--- config.mk ---
export PLATFORM = ihp-sg13g2
export DESIGN_NAME = lcd_timing_gen_flat
export DESIGN_NICKNAME = d
export VERILOG_FILES = /design/src/rtl/lcd_pkg.sv /design/src/rtl/lcd_timing_gen_if.sv /design/src/rtl/lcd_axis_counter.sv /design/src/rtl/lcd_timing_gen.sv /design/src/flat_wrapper.sv
export SDC_FILE = /design/constraint.sdc
export NUM_CORES = 1
export LEC_CHECK = 0
export BUFFER_PORTS_ARGS = -buffer_cell sg13g2_buf_4
export CORE_MARGIN = 35
export CORE_UTILIZATION = 30
export CTS_CLUSTER_DIAMETER = 30
export DETAILED_ROUTE_END_ITERATION = 7
export PLACE_DENSITY = 0.47
export SYNTH_ARGS = -nofsm -noshare
export SYNTH_HDL_FRONTEND = slang
export SYNTH_SLANG_ARGS = --single-unit
--- constraint.sdc ---
create_clock -name clk -period 3.7 [get_ports clk]
set_clock_uncertainty 0.05 [all_clocks]
set_input_delay 0.37 -clock clk [delete_from_list [all_inputs] [get_ports clk]]
set_output_delay 0.37 -clock clk [all_outputs]
set_load 0.05 [all_outputs]
--- src/rtl/lcd_pkg.sv ---
// lcd_pkg: shared definitions for the 480x272 RGB LCD raster timing generator.
//  - Default horizontal/vertical timing (in clocks and lines).
//  - t_lcd_pixel: the 6/7/6 RGB pixel word carried on the pixel stream.
//  - sat_inc8: 8-bit saturating increment used by the underrun counter.
package lcd_pkg;

  localparam int LCD_H_ACTIVE = 480;
  localparam int LCD_H_FP     = 2;
  localparam int LCD_H_SYNC   = 41;
  localparam int LCD_H_BP     = 2;

  localparam int LCD_V_ACTIVE = 272;
  localparam int LCD_V_FP     = 2;
  localparam int LCD_V_SYNC   = 10;
  localparam int LCD_V_BP     = 2;

  typedef struct packed {
    logic [5:0] r;
    logic [6:0] g;
    logic [5:0] b;
  } t_lcd_pixel;

  localparam t_lcd_pixel LCD_BLACK = '{r: 6'd0, g: 7'd0, b: 6'd0};

  // Saturating increment: sticks at 255 instead of wrapping back to 0.
  function automatic logic [7:0] sat_inc8(input logic [7:0] value);
    return (value == 8'hFF) ? value : value + 8'd1;
  endfunction

endpackage

--- src/rtl/lcd_timing_gen_if.sv ---
// lcd_timing_gen_if: valid/ready pixel stream from the framebuffer line reader.
//  pixel_valid  producer -> sink  pixel_data holds a pixel
//  pixel_data   producer -> sink  {r[5:0], g[6:0], b[5:0]}
//  pixel_ready  sink -> producer  sink takes pixel_data this cycle if pixel_valid
//  master = line reader (producer), slave = lcd_timing_gen (sink).
interface lcd_timing_gen_if;
  import lcd_pkg::*;

  logic       pixel_valid;
  t_lcd_pixel pixel_data;
  logic       pixel_ready;

  modport master (output pixel_valid, output pixel_data, input pixel_ready);
  modport slave  (input pixel_valid, input pixel_data, output pixel_ready);

endinterface

--- src/rtl/lcd_axis_counter.sv ---
// lcd_axis_counter: one raster axis (horizontal or vertical).
//  Counts 0..TOTAL-1 on inc, wrapping with no gap cycle; clear forces 0.
//  Region order along the axis: active, front porch, sync, back porch.
//  Ports:
//   clk, reset  clock and synchronous active-high reset
//   inc         advance by one position
//   clear       force position to 0 on the next edge (wins over inc)
//   cnt         current position
//   wrap        inc while at the last position (position returns to 0)
//   active      position inside the active region
//   sync        position inside the sync pulse
module lcd_axis_counter #(
  parameter  int ACTIVE = 480,
  parameter  int FP     = 2,
  parameter  int SYNC   = 41,
  parameter  int BP     = 2,
  localparam int TOTAL  = ACTIVE + FP + SYNC + BP,
  localparam int CNT_W  = $clog2(TOTAL)
) (
  input  logic             clk,
  input  logic             reset,
  input  logic             inc,
  input  logic             clear,
  output logic [CNT_W-1:0] cnt,
  output logic             wrap,
  output logic             active,
  output logic             sync
);

  localparam logic [CNT_W-1:0] ZERO       = {CNT_W{1'b0}};
  localparam logic [CNT_W-1:0] ONE        = CNT_W'(1);
  localparam logic [CNT_W-1:0] LAST       = CNT_W'(TOTAL - 1);
  localparam logic [CNT_W-1:0] ACT_END    = CNT_W'(ACTIVE);
  localparam logic [CNT_W-1:0] SYNC_START = CNT_W'(ACTIVE + FP);
  localparam logic [CNT_W-1:0] SYNC_END   = CNT_W'(ACTIVE + FP + SYNC);

  logic [CNT_W-1:0] cnt_r;
  logic             wrap_s;
  logic             active_s;
  logic             sync_s;

  // Region decode and end-of-axis detection from the current position.
  always_comb begin
    wrap_s   = inc & (cnt_r == LAST);
    active_s = (cnt_r < ACT_END);
    sync_s   = (cnt_r >= SYNC_START) && (cnt_r < SYNC_END);
  end

  // Position counter: reset/clear to 0, otherwise advance and wrap.
  always_ff @(posedge clk) begin
    if (reset) begin
      cnt_r <= ZERO;
    end else if (clear) begin
      cnt_r <= ZERO;
    end else if (inc) begin
      cnt_r <= wrap_s ? ZERO : cnt_r + ONE;
    end else begin
      cnt_r <= cnt_r;
    end
  end

  assign cnt    = cnt_r;
  assign wrap   = wrap_s;
  assign active = active_s;
  assign sync   = sync_s;

endmodule

--- src/rtl/lcd_timing_gen.sv ---
// lcd_timing_gen: raster timing generator and pixel-stream sink for the
// 480x272 RGB LCD, running in the 9 MHz pixel-clock domain.
//  Ports:
//   clk, reset            pixel clock, synchronous active-high reset
//   enable                0 = timing idle (counters held at 0), 1 = run
//   brightness[7:0]       backlight duty in 1/256 units
//   pix (slave)           valid/ready pixel stream; pixel_ready is combinational
//   frame_start           1-cycle pulse aligned with the first pixel of a frame
//   underrun_count[7:0]   saturating count of active pixels with no data
//   lcd__hsync_n/vsync_n  active-low syncs
//   lcd__display_enable   data enable
//   lcd__red/green/blue   6/7/6 pixel, black when no pixel was taken
//   lcd__backlight        PWM backlight
//  All outputs except pixel_ready are registered, one cycle behind the counters.
module lcd_timing_gen
  import lcd_pkg::*;
#(
  parameter int H_ACTIVE = LCD_H_ACTIVE,
  parameter int H_FP     = LCD_H_FP,
  parameter int H_SYNC   = LCD_H_SYNC,
  parameter int H_BP     = LCD_H_BP,
  parameter int V_ACTIVE = LCD_V_ACTIVE,
  parameter int V_FP     = LCD_V_FP,
  parameter int V_SYNC   = LCD_V_SYNC,
  parameter int V_BP     = LCD_V_BP
) (
  input  logic                   clk,
  input  logic                   reset,
  input  logic                   enable,
  input  logic [7:0]             brightness,
  lcd_timing_gen_if.slave        pix,
  output logic                   frame_start,
  output logic [7:0]             underrun_count,
  output logic                   lcd__hsync_n,
  output logic                   lcd__vsync_n,
  output logic                   lcd__display_enable,
  output logic [5:0]             lcd__red,
  output logic [6:0]             lcd__green,
  output logic [5:0]             lcd__blue,
  output logic                   lcd__backlight
);

  localparam int H_W = $clog2(H_ACTIVE + H_FP + H_SYNC + H_BP);
  localparam int V_W = $clog2(V_ACTIVE + V_FP + V_SYNC + V_BP);
  localparam logic [H_W-1:0] H_ZERO = {H_W{1'b0}};
  localparam logic [V_W-1:0] V_ZERO = {V_W{1'b0}};

  logic [H_W-1:0] h_cnt_s;
  logic [V_W-1:0] v_cnt_s;
  logic           h_wrap_s;
  logic           h_active_s;
  logic           h_sync_s;
  logic           v_active_s;
  logic           v_sync_s;
  // End of frame is implied by h=0,v=0; the vertical wrap is not needed.
  logic           unused_v_wrap_s;

  logic           ready_s;
  logic           take_s;
  logic           starve_s;
  logic           first_s;

  logic           hsync_n_r;
  logic           vsync_n_r;
  logic           de_r;
  logic           frame_start_r;
  t_lcd_pixel     pixel_r;
  logic [7:0]     underrun_r;
  logic [7:0]     pwm_cnt_r;
  logic           backlight_r;

  // Counters run only while enabled; dropping enable parks them at 0.
  lcd_axis_counter #(
    .ACTIVE (H_ACTIVE),
    .FP     (H_FP),
    .SYNC   (H_SYNC),
    .BP     (H_BP)
  ) u_h_axis (
    .clk    (clk),
    .reset  (reset),
    .inc    (enable),
    .clear  (!enable),
    .cnt    (h_cnt_s),
    .wrap   (h_wrap_s),
    .active (h_active_s),
    .sync   (h_sync_s)
  );

  lcd_axis_counter #(
    .ACTIVE (V_ACTIVE),
    .FP     (V_FP),
    .SYNC   (V_SYNC),
    .BP     (V_BP)
  ) u_v_axis (
    .clk    (clk),
    .reset  (reset),
    .inc    (h_wrap_s),
    .clear  (!enable),
    .cnt    (v_cnt_s),
    .wrap   (unused_v_wrap_s),
    .active (v_active_s),
    .sync   (v_sync_s)
  );

  // Handshake decode. ready ignores pixel_valid: a missing pixel is dropped,
  // never waited for, so the raster timing cannot slip.
  always_comb begin
    ready_s  = enable & h_active_s & v_active_s;
    take_s   = ready_s & pix.pixel_valid;
    starve_s = ready_s & ~pix.pixel_valid;
    first_s  = enable & (h_cnt_s == H_ZERO) & (v_cnt_s == V_ZERO);
  end

  assign pix.pixel_ready = ready_s;

  // Raster output stage; syncs are gated by enable so a disable idles them at once.
  always_ff @(posedge clk) begin
    if (reset) begin
      hsync_n_r     <= 1'b1;
      vsync_n_r     <= 1'b1;
      de_r          <= 1'b0;
      frame_start_r <= 1'b0;
      pixel_r       <= LCD_BLACK;
    end else begin
      hsync_n_r     <= ~(enable & h_sync_s);
      vsync_n_r     <= ~(enable & v_sync_s);
      de_r          <= ready_s;
      frame_start_r <= first_s;
      pixel_r       <= take_s ? pix.pixel_data : LCD_BLACK;
    end
  end

  // Underrun counter: one count per starved active pixel, cleared only by reset.
  always_ff @(posedge clk) begin
    if (reset) begin
      underrun_r <= 8'd0;
    end else if (starve_s) begin
      underrun_r <= sat_inc8(underrun_r);
    end else begin
      underrun_r <= underrun_r;
    end
  end

  // Backlight PWM; free-running regardless of enable.
  always_ff @(posedge clk) begin
    if (reset) begin
      pwm_cnt_r   <= 8'd0;
      backlight_r <= 1'b0;
    end else begin
      pwm_cnt_r   <= pwm_cnt_r + 8'd1;
      backlight_r <= (pwm_cnt_r < brightness);
    end
  end

  assign frame_start         = frame_start_r;
  assign underrun_count      = underrun_r;
  assign lcd__hsync_n        = hsync_n_r;
  assign lcd__vsync_n        = vsync_n_r;
  assign lcd__display_enable = de_r;
  assign lcd__red            = pixel_r.r;
  assign lcd__green          = pixel_r.g;
  assign lcd__blue           = pixel_r.b;
  assign lcd__backlight      = backlight_r;

endmodule

--- src/flat_wrapper.sv ---
// flat-port wrapper written by rule: the top's interface ports become plain ports
module lcd_timing_gen_flat import lcd_pkg::*;
#(
  parameter int H_ACTIVE = LCD_H_ACTIVE,
  parameter int H_FP     = LCD_H_FP,
  parameter int H_SYNC   = LCD_H_SYNC,
  parameter int H_BP     = LCD_H_BP,
  parameter int V_ACTIVE = LCD_V_ACTIVE,
  parameter int V_FP     = LCD_V_FP,
  parameter int V_SYNC   = LCD_V_SYNC,
  parameter int V_BP     = LCD_V_BP
)
  (clk, reset, enable, brightness, frame_start, underrun_count, lcd__hsync_n, lcd__vsync_n, lcd__display_enable, lcd__red, lcd__green, lcd__blue, lcd__backlight, pix_pixel_valid, pix_pixel_data, pix_pixel_ready);
  lcd_timing_gen_if pix_i ();
  input  logic clk;
  input  logic reset;
  input  logic enable;
  input  logic [7:0] brightness;
  output logic frame_start;
  output logic [7:0] underrun_count;
  output logic lcd__hsync_n;
  output logic lcd__vsync_n;
  output logic lcd__display_enable;
  output logic [5:0] lcd__red;
  output logic [6:0] lcd__green;
  output logic [5:0] lcd__blue;
  output logic lcd__backlight;
  input wire logic [$bits(pix_i.pixel_valid)-1:0] pix_pixel_valid;
  input wire logic [$bits(pix_i.pixel_data)-1:0] pix_pixel_data;
  output wire logic [$bits(pix_i.pixel_ready)-1:0] pix_pixel_ready;
  assign pix_i.pixel_valid = pix_pixel_valid;
  assign pix_i.pixel_data = pix_pixel_data;
  assign pix_pixel_ready = pix_i.pixel_ready;
  lcd_timing_gen #(.H_ACTIVE(H_ACTIVE), .H_FP(H_FP), .H_SYNC(H_SYNC), .H_BP(H_BP), .V_ACTIVE(V_ACTIVE), .V_FP(V_FP), .V_SYNC(V_SYNC), .V_BP(V_BP)) u_core (.clk(clk), .reset(reset), .enable(enable), .brightness(brightness), .pix(pix_i), .frame_start(frame_start), .underrun_count(underrun_count), .lcd__hsync_n(lcd__hsync_n), .lcd__vsync_n(lcd__vsync_n), .lcd__display_enable(lcd__display_enable), .lcd__red(lcd__red), .lcd__green(lcd__green), .lcd__blue(lcd__blue), .lcd__backlight(lcd__backlight));
endmodule
# --- After elaboration in Yosys (flattened, before gate mapping) ---
# Cells that the tools add are included.
totals:
  register_bits: 59
  input_bits: 31
  output_inout_bits: 33
  elab_cells: 51
classes:
  add_sub_neg: 4
  magnitude_cmp: 7
  eq_ne: 3
  n_mux: 1
  bitwise_logic: 16
  reduce_logical: 8
ops:
  columns: ["operator", "n"]
  rows:
  - ["$lt A9 B9 Y1 const B", 2]
  - ["$add A8 B1 Y8 const B", 2]
  - ["$add A10 B1 Y10 const B", 1]
  - ["$and A1 B1 Y1", 10]
  - ["$eq A10 B10 Y1 const B", 1]
  - ["$ge A10 B9 Y1 const B", 1]
  - ["$logic_not A10 Y1", 1]
  - ["$lt A10 B10 Y1 const B", 1]
  - ["$lt A10 B9 Y1 const B", 1]
  - ["$add A9 B1 Y9 const B", 1]
  - ["$eq A9 B9 Y1 const B", 1]
  - ["$ge A9 B9 Y1 const B", 1]
  - ["$logic_not A9 Y1", 1]
  - ["$mux W9", 1]
  - ["$eq A8 B8 Y1 const B", 1]
  - ["$lt A8 B8 Y1", 1]
  - ["$not A1 Y1", 6]
  - ["$reduce_or A2 Y1", 2]
  - ["$reduce_or A3 Y1", 1]
  - ["$logic_and A1 B1 Y1", 2]
  - ["$reduce_and A2 Y1", 1]

# --- Depth between registers and ports, before layout ---
# Gate-level depths: netlist of run 1.
depth:
  depth_word: 6
  ltp_mapped: 8
  mapped_depth_nobuf: 5

# --- Cells and area by module ---
# From an unflattened synthesis of run 1, not the netlist that was laid out.
hier_totals:
  cells_unflattened: 276
  hier_area_um2: 5064.0
by_module_without_submodules:
  columns: ["mod", "instances", "cells_per_inst", "area_per_inst_um2", "seq_area_each_um2"]
  rows:
  - ["lcd_timing_gen", 1, 157, 3077.2, 1959.6]
  - ["lcd_axis_counter (u_core.u_h_axis)", 1, 63, 1046.9, 489.9]
  - ["lcd_axis_counter (u_core.u_v_axis)", 1, 56, 939.9, 440.9]

# --- Least setup slack after synthesis of run 1 ---
# Ideal clock, no wire load.
synth_path:
  kind: "reg-to-reg"
  from: "register u_core.u_v_axis.cnt_r[4], in the netlist u_core.u_v_axis.cnt[4]"
  to: "register u_core.pixel_r (netlist bit u_core.lcd__blue[2])"
  setup_time_ns: 0.116
  arrival_ns: 1.189
  required_time_ns: 3.534
  path_slack_ns: 2.345
  stages_incl_launch_ff: 9
  n_path_buf: 3
  synth_period_minus_slack_ns: 1.355
  cell_sequence: "dfrbpq_1 or4_1 a221oi_1 buf_4 nor2b_2 and2_2 buf_8 buf_16 and2_1"
synth_between:
  elab_chain_len: 5
synth_rtl:
  columns: ["item", "line_no", "text"]
  rows:
  - ["start: declaration", "lcd_axis_counter.sv:37", "logic [CNT_W-1:0] cnt_r;"]
  - ["start signal: assignment", "lcd_axis_counter.sv:56", "cnt_r <= wrap_s ? ZERO : cnt_r + ONE;"]
  - ["start signal: assignment", "lcd_axis_counter.sv:58", "cnt_r <= cnt_r;"]
  - ["$lt A9 B9 Y1", "lcd_axis_counter.sv:45", "active_s = (cnt_r < ACT_END);"]
  - ["$and A1 B1 Y1", "lcd_timing_gen.sv:108", "ready_s = enable & h_active_s & v_active_s;"]
  - ["via pix_pixel_ready", "flat_wrapper.sv:30", "output wire logic [$bits(pix_i.pixel_ready)-1:0] pix_pixel_ready;"]
  - ["$and A1 B1 Y1", "lcd_timing_gen.sv:109", "take_s = ready_s & pix.pixel_valid;"]
  - ["$not A1 Y1 (no source line)", null, null]
  - ["$reduce_or A2 Y1 (no source line)", null, null]
  - ["end signal: assignment", "lcd_timing_gen.sv:129", "pixel_r <= take_s ? pix.pixel_data : LCD_BLACK;"]
  - ["end: declaration", "lcd_timing_gen.sv:67", "t_lcd_pixel pixel_r;"]
# The timed path passes the listed nets, and every way through them passes these cells.
# A chain may end at the register's enable or synchronous reset.

# --- Worst setup path in the final report of run 1 ---
layout_path:
  from: "register u_core.u_v_axis.cnt_r[4], in the netlist u_core.u_v_axis.cnt[4]"
  to: "output pix_pixel_ready"
layout_between:
  elab_chain_len: 2
layout_rtl:
  columns: ["item", "line_no"]
  rows:
  - ["$lt A9 B9 Y1", "lcd_axis_counter.sv:45"]
  - ["$and A1 B1 Y1", "lcd_timing_gen.sv:108"]
  - ["end: declaration", "flat_wrapper.sv:30"]
# Every way passes these cells.

==> results of run 1 <==
registers in the layout, summed over array words and instances, names as in the netlist:
register                    cells
u_core.lcd__blue                6
u_core.frame_start              1
u_core.u_h_axis.cnt            10
u_core.lcd__green               7
u_core.lcd__display_enable      1
u_core.lcd__hsync_n             1
u_core.lcd__backlight           1
u_core.lcd__red                 6
u_core.pwm_cnt_r                8
u_core.lcd__vsync_n             1
u_core.underrun_count           8
u_core.u_v_axis.cnt             9
routing by layer:
metal / share of wire / GRT usage / up-vias
Metal1: - / - / 1200
Metal5: 0 / 0 / -
Metal2: 0.51 / 0.0823 / 867
Metal3: 0.49 / 0.0639 / 4
Metal4: 0.0019 / 0 / 0
report_power, final:
group          internal, mW  switching, mW
Combinational        0.0354         0.0414
Clock                 0.329          0.190
Sequential            0.873        0.00545
Total                  1.24          0.237
kinds of logic after synthesis:
group,after synthesis,synth area share
other,1,0.00144
DFF,59,0.574
buffers and inverters,21,0.0378
AOI/OAI and AO/OA,31,0.0605
muxes,1,0.00360
and+or+nand+nor,137,0.253
xor gates and xnor gates,24,0.0692
worst register-to-register path, stage by stage, from the launching register on:
cell and delay (ps):
dfrbpq_1 210, or4_1 230, a221oi_1 220, nor2b_2 170, and2_2 180, buf_1 170
and2_1 120
metrics by stage:
stage | setup WS (ps) | cells | total power [mW]
floorplan | 2350 | 332 | 0.930
global placement | 2220 | 396 | 0.965
detailed placement | 2200 | 396 | 0.965
CTS | 1860 | 418 | 1.50
global route | 1800 | 418 | 1.53
finish | 1900 | 418 | 1.47
cells in the final DEF (no fill, tap or decap), types with 3 or more instances in the layout:
cell	Yosys	layout
inv_1	13	18
nand2b_1	9	9
nand2_1	8	8
o21ai_1	11	11
and4_1	4	4
nor2_1	36	36
nor2b_1	6	6
buf_8	1	16
xnor2_1	9	9
tiehi	1	59
and2_1	28	28
nand4_1	10	10
dfrbpq_1	59	59
buf_1	5	9
or4_1	5	5
and3_1	3	3
or3_1	4	4
xor2_1	15	15
buf_4	1	64
a221oi_1	4	4
nand3_1	14	14
a21oi_1	15	15
worst paths after layout:
check                                           end                    from  slack (ps)
worst max-delay path                pix_pixel_ready  u_core.u_v_axis.cnt[4]        1900
worst min-delay path             u_core.lcd__red[5]      pix_pixel_data[18]         140
worst max register to register   u_core.lcd__red[3]  u_core.u_v_axis.cnt[4]        2240
worst min register to register  u_core.pwm_cnt_r[0]     u_core.pwm_cnt_r[0]         270
final cells by class:
class / instances / area (um2)
tie cells: 59 / 428
clock inverters: 5 / 27.2
inverters: 13 / 70.8
multi-input cells: 193 / 1950
repair buffers: 72 / 980
flip-flops and latches: 59 / 2890
fillers: 1007 / 9370
clock buffers: 17 / 392
==> reports/qor.yml, run 1 <==
outcome:
  status: "finished, violations left"
  violations: "fanout limit"
cells_and_area:
  antennaDiodeCount: 0
  syn2layout_area_growth_pct: 33.8
  utilization: 0.418
  nets: 446
  design_area_um2: 6740
  drive_gt1_frac: 0.201
critical_path:
  crit_cells: 4
  cp-end-kind: "output pin"
  crit_family: "buffers and inverters"
  crit_fanout: 8
  cpMaxStageDelayCell: "or4_1"
  cpPeakStageDelay_ps: 230
  cp.arrival_ps: 1380
  critPathLaunchType: "flop"
  path_cells: "or4_1, a221oi_1, buf_1, buf_4"
  crit_buf_inv: 2
  path_class: "flop to output pin"
  ff2ff_path_depth: 6
  required_ps: 3280
grt:
  grt_first_pass_wirelength_mm: 15.6
  grt_pass1_vias: 2327
  grt-ovfl-total: 0
  antenna_found_initial: 0
  grt_usage: 0.0361
  grt_start_max_net_pins: 17
floorplanning:
  taps: 0
  chipHeight_um: 200
  fp.coreArea_um2: 16100
  rows: 33
  die_x_um: 200
  ios: 64
  start_util: 0.313
  die_area_um2: 39800
min_path:
  hp-class: "input pin to flop"
  min_path_cells: 2
yosys:
  yosys.area.top_type_share: 0.574
  ys.flop_type: "dfrbpq_1"
  yosys-top-cells-area: "dfrbpq_1 (57%), nor2_1 (5.2%), and2_1 (5.0%)"
  synth_cell_types: 32
  syn_inst: 274
  ys_seq_elements: 59
  syn_area_um2: 5030
  synth_seq_area_share: 0.574
  yosysWarnings: 1
  avgSynthCellArea_um2: 18.4
  netlist_top_cells_count: "dfrbpq_1 (59), nor2_1 (36), and2_1 (28)"
  synth_largest_area_cell: "dfrbpq_1"
  synth_most_common_cell: "dfrbpq_1"
cts:
  post-cts-setup-buffers: 0
  cts_root_buf: "buf_4"
  clk_pin_slew_worst_paths_ps: 30
  numCtsBuffers: 17
  clock_latency_ps: 330
  post_cts_resized: 0
  cts_tree: "done"
  clkSinkCount: 59
  htree_num_levels: 4
  hold_buffers: 0
  clk_path_buf_depth: 2
timing:
  finalHoldViolCount: 0
  tightest_slew_ps: 512
  min_period_over_period: 0.486
  drv_fanout: 1
  maxSlewHeadroom: 0.796
  setup_viol: 0
  layout_min_cycle_time_ps: 1800
  rsz0062_at_grt: "no"
  drv_slew: 0
  fin_tns_setup_ps: 0
  fmax_mhz: 556
  hold_ws_ps: 138
run:
  maxCapViolations: 0
routing:
  wl_mm: 9.90
  wl_per_cell_um: 23.7
  viasPerCell: 4.95
  drt_iter0_drc: 64
  postRouteAntennaNets: 0
  drt-metal2-wl_mm: 5.07
  drc: 0
  dr_wl_metal4_um: 19
  wl_metal3_mm: 4.81
  firstDrtPassIters: 3
  vias: 2071
power:
  powerDensity_nw_per_um2: 219
  p_leak_nw: 620
  ir_worst_vdd_v: 0.00174
place:
  place_congestion: 0.531
  dpl.hpwl_mm: 7.88
  placed_area_um2: 6320
  portBuffers: 63
(Power assumes the default switching activity.)
==> run 2, diff against run 1 <==
--- a/config.mk
+++ b/config.mk
@@ -10,7 +10,7 @@
 export CORE_UTILIZATION = 30
 export CTS_CLUSTER_DIAMETER = 30
 export DETAILED_ROUTE_END_ITERATION = 7
-export PLACE_DENSITY = 0.47
+export PLACE_DENSITY = 0.49
 export SYNTH_ARGS = -nofsm -noshare
 export SYNTH_HDL_FRONTEND = slang
 export SYNTH_SLANG_ARGS = --single-unit
==> constraint.sdc (replaced) <==
create_clock -name clk -period 1.65 [get_ports clk]
set_clock_uncertainty 0.05 [all_clocks]
set_input_delay 0.165 -clock clk [delete_from_list [all_inputs] [get_ports clk]]
set_output_delay 0.165 -clock clk [all_outputs]
set_load 0.05 [all_outputs]
==> reports/qor.yml, run 2 (synthesis results as in run 1) <==
grt:
  antenna_found_initial: 0  # unchanged
  grt_first_pass_wirelength_mm: 15.3  # was 15.6 mm
  grt-ovfl-total: 0  # unchanged
  grt_start_max_net_pins: 17  # unchanged
  grt_usage: 0.0351  # was 0.0361
  grt_pass1_vias: 2397  # was 2327
timing:
  fin_tns_setup_ps: 0  # unchanged
  worst_slack_ps: 153  # was 1900 ps
  finalHoldViolCount: 0  # unchanged
  rsz0062_at_grt: "no"  # unchanged
  setup_viol: 0  # unchanged
  drv_slew: 0  # unchanged
  layout_min_cycle_time_ps: 1500
  min_period_over_period: 0.907
  hold_ws_ps: 51.9  # was 138 ps
  fmax_mhz: 668
  maxSlewHeadroom: 0.911  # was 0.796
  drv_fanout: 1  # unchanged
  tightest_slew_ps: 224  # was 512 ps
place:
  dp.cells: 399  # was 396
  dpl.hpwl_mm: 7.79  # was 7.88 mm
  post-place-ws_ps: 217  # was 2200 ps
  placed_area_um2: 6340  # was 6320 um2
  place_congestion: 0.533  # was 0.531
  portBuffers: 63  # unchanged
power:
  ir_worst_vdd_v: 0.00468  # was 0.00174 V
  p_sw_mw: 0.527  # was 0.237 mW
  p_total_mw: 3.33  # was 1.47 mW
  seq_power_share: 0.592  # was 0.596
  p_int_mw: 2.80  # was 1.24 mW
  clkPwrFrac: 0.346  # was 0.352
  powerDensity_nw_per_um2: 468  # was 219 nW/um2
  swShare: 0.158  # was 0.160
  p_leak_nw: 603  # was 620 nW
  combPwrFrac: 0.062  # was 0.052
cells_and_area:
  finalNonFillerCells: 444  # was 418
  drive_gt1_frac: 0.191  # was 0.201
  design_area_um2: 7120  # was 6740 um2
  multi_input_area_um2: 1950  # unchanged
  fillers: 981  # was 1007
  largest_reg_flops: 10  # unchanged
  utilization: 0.442  # was 0.418
  antennaDiodeCount: 0  # unchanged
  nets: 472  # was 446
  regArea_um2: 2890  # unchanged
  syn2layout_area_growth_pct: 41.3  # was 33.8%
  final_cell_mix: "buf_4 (64), dfrbpq_1 (59), tiehi (59)"  # unchanged
  mostFrequentLayoutCell: "buf_4"  # unchanged
floorplanning:
  chipHeight_um: 200  # unchanged
  start_util: 0.313  # unchanged
  fp.coreArea_um2: 16100  # unchanged
  taps: 0  # unchanged
  ios: 64  # unchanged
  die_area_um2: 39800  # unchanged
  die_x_um: 200  # unchanged
  rows: 33  # unchanged
cts:
  htree_num_levels: 4  # unchanged
  cts_tree: "done"  # unchanged
  cts_root_buf: "buf_4"  # unchanged
  clk_pin_slew_worst_paths_ps: 30  # about the same
  clk_path_buf_depth: 2  # unchanged
  clkSinkCount: 59  # unchanged
  clock_latency_ps: 330  # about the same
  numCtsBuffers: 17  # unchanged
routing:
  drc: 0  # unchanged
  postRouteAntennaNets: 0  # unchanged
  wl_per_cell_um: 22.3  # was 23.7 um
  drt_iter0_drc: 85  # was 64
  viasPerCell: 5.03  # was 4.95
  vias: 2233  # was 2071
  firstDrtPassIters: 4  # was 3
  wl_mm: 9.92  # was 9.90 mm
min_path:
  hold_end: "u_core.lcd__hsync_n"  # was u_core.lcd__red[5]
  hp-class: "input pin to flop"  # unchanged
  min_path_cells: 3  # was 2
  min_from: "enable"  # was pix_pixel_data[18]
critical_path:
  crit_fanout: 6  # was 8
  ff2ff_path_depth: 7  # was 6
  cp.arrival_ps: 1280  # was 1380 ps
  reg2reg_from: "u_core.u_v_axis.cnt[4]"  # unchanged
  r2r_slack_ps: 210  # was 2240 ps
  cp-end-kind: "output pin"  # unchanged
  r2r_end: "u_core.underrun_count[2]"  # was u_core.lcd__red[3]
  required_ps: 1430  # was 3280 ps
  path_class: "flop to output pin"  # unchanged
  critPathLaunchType: "flop"  # unchanged
  cp-startpoint: "u_core.u_v_axis.cnt[4]"  # unchanged
outcome:
  violations: "fanout limit"  # unchanged
  status: "finished, violations left"  # unchanged
run:
  maxCapViolations: 0  # unchanged
run 2: worst max-delay path by stage:
stage | to | slack (ps) | cells after the start
floorplan | u_core.lcd__blue[2] | 300 | 8
global placement | u_core.underrun_count[6] | 260 | 6
detailed placement | u_core.underrun_count[6] | 220 | 6
CTS | pix_pixel_ready | 40 | 4
global route | pix_pixel_ready | 40 | 4
finish | pix_pixel_ready | 150 | 4
run 2: layout make-up:
cell class              instances  share of cell area
inverters                      13             0.00994
multi-input cells             193               0.274
clock buffers                  17              0.0551
flip-flops and latches         59               0.406
tie cells                      59              0.0602
repair buffers                 98               0.191
clock inverters                 5             0.00382
run 2: what timing repair did:
item                                    in CTS  in global routing
hold buffers                                21                  0
endpoints found under the setup margin       0                  1
hold endpoints to repair                    21                  0
setup buffers                                0                  2
resized for setup                            0                  1
run 2: routing by layer:
metal   vias to the layer above  track usage  wire (um)
Metal1                     1251            -          -
Metal2                      966       0.0753       4570
Metal3                       16       0.0657       5310
Metal4                        0            0         31
Metal5                        -            0          0
run 2: critical path: stages, from the launching register on:
cell,delay (ps)
dfrbpq_1,210
or4_1,240
a221oi_1,210
buf_2,150
buf_4,140
run 2: power by group through the flow:
stage,clock network [mW],registers (mW),logic (mW)
finish,1.15,1.97,0.207
global route,1.25,1.97,0.225
CTS,1.19,1.97,0.207
detailed placement,0,1.99,0.175
global placement,0,1.99,0.174
floorplan,0,2.02,0.0680
==> run 3, diff against run 2 <==
--- a/config.mk
+++ b/config.mk
@@ -11,6 +11,7 @@
 export CTS_CLUSTER_DIAMETER = 30
 export DETAILED_ROUTE_END_ITERATION = 7
 export PLACE_DENSITY = 0.49
+export REMOVE_ABC_BUFFERS = 1
 export SYNTH_ARGS = -nofsm -noshare
 export SYNTH_HDL_FRONTEND = slang
 export SYNTH_SLANG_ARGS = --single-unit
==> reports/qor.yml, run 3 (synthesis results as in run 1) <==
grt:
  grt_usage: 0.0362  # was 0.0351
  use_metal4: 0  # unchanged
  grt-ovfl-total: 0  # unchanged
  antenna_found_initial: 0  # unchanged
  grtUsagemetal3: 0.0559  # was 0.0657
  grt_pass1_vias: 2351  # was 2397
  grt_first_pass_wirelength_mm: 15.7  # was 15.3 mm
  grt_busiest_layer: "Metal2"  # unchanged
  grt_start_max_net_pins: 17  # unchanged
  globalRoutemetal2Util: 0.0929  # was 0.0753
place:
  post-place-ws_ps: 180  # was 217 ps
  dp.cells: 397  # was 399
  dpl.hpwl_mm: 7.95  # was 7.79 mm
  portBuffers: 63  # unchanged
  place_congestion: 0.500  # was 0.533
timing:
  tightest_slew_ps: 226  # was 224 ps
  maxSlewHeadroom: 0.910  # was 0.911
  fin_tns_setup_ps: 0  # unchanged
  rsz0062_at_grt: "no"  # unchanged
  fmax_mhz: 671  # was 668 MHz
  finalHoldViolCount: 0  # unchanged
  drv_slew: 0  # unchanged
  min_period_over_period: 0.904  # was 0.907
  worst_slack_ps: 159  # was 153 ps
  setup_viol: 0  # unchanged
  drv_fanout: 1  # unchanged
  layout_min_cycle_time_ps: 1490  # was 1500 ps
routing:
  viasPerCell: 4.92  # was 5.03
  wl_per_cell_um: 23.1  # was 22.3 um
  drc: 0  # unchanged
  firstDrtPassIters: 4  # unchanged
  wl_mm: 10.2  # was 9.92 mm
  vias: 2178  # was 2233
  postRouteAntennaNets: 0  # unchanged
  drt_iter0_drc: 59  # was 85
outcome:
  status: "finished, violations left"  # unchanged
  violations: "fanout limit"  # unchanged
cts:
  cts_root_buf: "buf_4"  # unchanged
  numCtsBuffers: 17  # unchanged
  clk_pin_slew_worst_paths_ps: 30  # about the same
  cts_tree: "done"  # unchanged
  clkSinkCount: 59  # unchanged
  clock_latency_ps: 330  # about the same
  htree_num_levels: 4  # unchanged
  clk_path_buf_depth: 2  # unchanged
floorplanning:
  fp.coreArea_um2: 16100  # unchanged
  die_x_um: 200  # unchanged
  taps: 0  # unchanged
  start_util: 0.313  # unchanged
  rows: 33  # unchanged
  ios: 64  # unchanged
  die_area_um2: 39800  # unchanged
  chipHeight_um: 200  # unchanged
critical_path:
  required_ps: 1810  # was 1430 ps
  critPathLaunchType: "flop"  # unchanged
  cp.arrival_ps: 1650  # was 1280 ps
  path_class: "flop to flop"  # was flop to output pin
  cp-end-kind: "flop"  # was output pin
  crit_fanout: 8  # was 6
cells_and_area:
  regArea_um2: 2890  # unchanged
  mostFrequentLayoutCell: "buf_4"  # unchanged
  antennaDiodeCount: 0  # unchanged
  largest_reg_flops: 10  # unchanged
  drive_gt1_frac: 0.194  # was 0.191
  multi_input_area_um2: 1950  # unchanged
  final_cell_mix: "buf_4 (64), dfrbpq_1 (59), tiehi (59)"  # unchanged
  nets: 471  # was 472
  syn2layout_area_growth_pct: 41.2  # was 41.3%
  fillers: 982  # was 981
  utilization: 0.441  # was 0.442
  finalNonFillerCells: 443  # was 444
min_path:
  hp-class: "input pin to flop"  # unchanged
power:
  ir_worst_vdd_v: 0.00780  # was 0.00468 V
  p_total_mw: 3.34  # was 3.33 mW
  powerDensity_nw_per_um2: 470  # was 468 nW/um2
  p_leak_nw: 603  # about the same
run:
  maxCapViolations: 0  # unchanged
-- run 3: changes by cell type in the layout (fill, tap and decap cells not counted), sizes merged --
cell	previous run	this run
buf	94	93
-- run 3: cell type report --
cell class / count / area share
Clock inverter: 5 / 0.00383
Timing Repair Buffer: 97 / 0.191
Sequential cell: 59 / 0.406
Multi-Input combinational cell: 193 / 0.274
Inverter: 13 / 0.00995
Clock buffer: 17 / 0.0551
Tie cell: 59 / 0.0602
-- run 3: stage by stage --
stage / area, um2 / hold slack [ps]
after detailed placement: 6330 / 262
after global placement: 6330 / 259
after floorplan: 5340 / 168
after global routing: 7110 / 32.3
after CTS: 7090 / 36.7
final: 7110 / 54.4
-- run 3: path summary, 6_finish.rpt --
path	slack [ps]	start	to	cells after the start
setup reg to reg	160	u_core.u_v_axis.cnt[4]	u_core.lcd__red[3]	7
setup / recovery	160	u_core.u_v_axis.cnt[4]	u_core.lcd__red[3]	7
hold / removal	50	enable	u_core.u_v_axis.cnt[1]	3
hold reg to reg	270	u_core.pwm_cnt_r[0]	u_core.pwm_cnt_r[0]	1
-- run 3: power breakdown --
part | switching [mW] | internal, mW | total, mW
clock network | 0.424 | 0.738 | 1.16
logic | 0.100 | 0.108 | 0.208
registers | 0.0125 | 1.96 | 1.97
total | 0.536 | 2.80 | 3.34
-- run 3: what timing repair did --
| action | in CTS | in global routing |
|---|---|---|
| hold buffers | 21 | 0 |
| hold endpoints to repair | 25 | 0 |
| resized for setup | 0 | 1 |
| endpoints found under the setup margin | 0 | 1 |
| setup buffers | 0 | 3 |
-- run 3: critical path: stages, from the launching register on --
cell and delay, ps:
dfrbpq_1 210, or4_1 230, a221oi_1 210, buf_1 120, nor2b_2 100, and2_2 160, buf_1 170, and2_1 120
-- run 3: per-layer routing --
layer,part of all wire,wire length [um]
Metal2,0.60,6120
Metal5,0,0
Metal3,0.40,4070
Metal4,0.0028,29
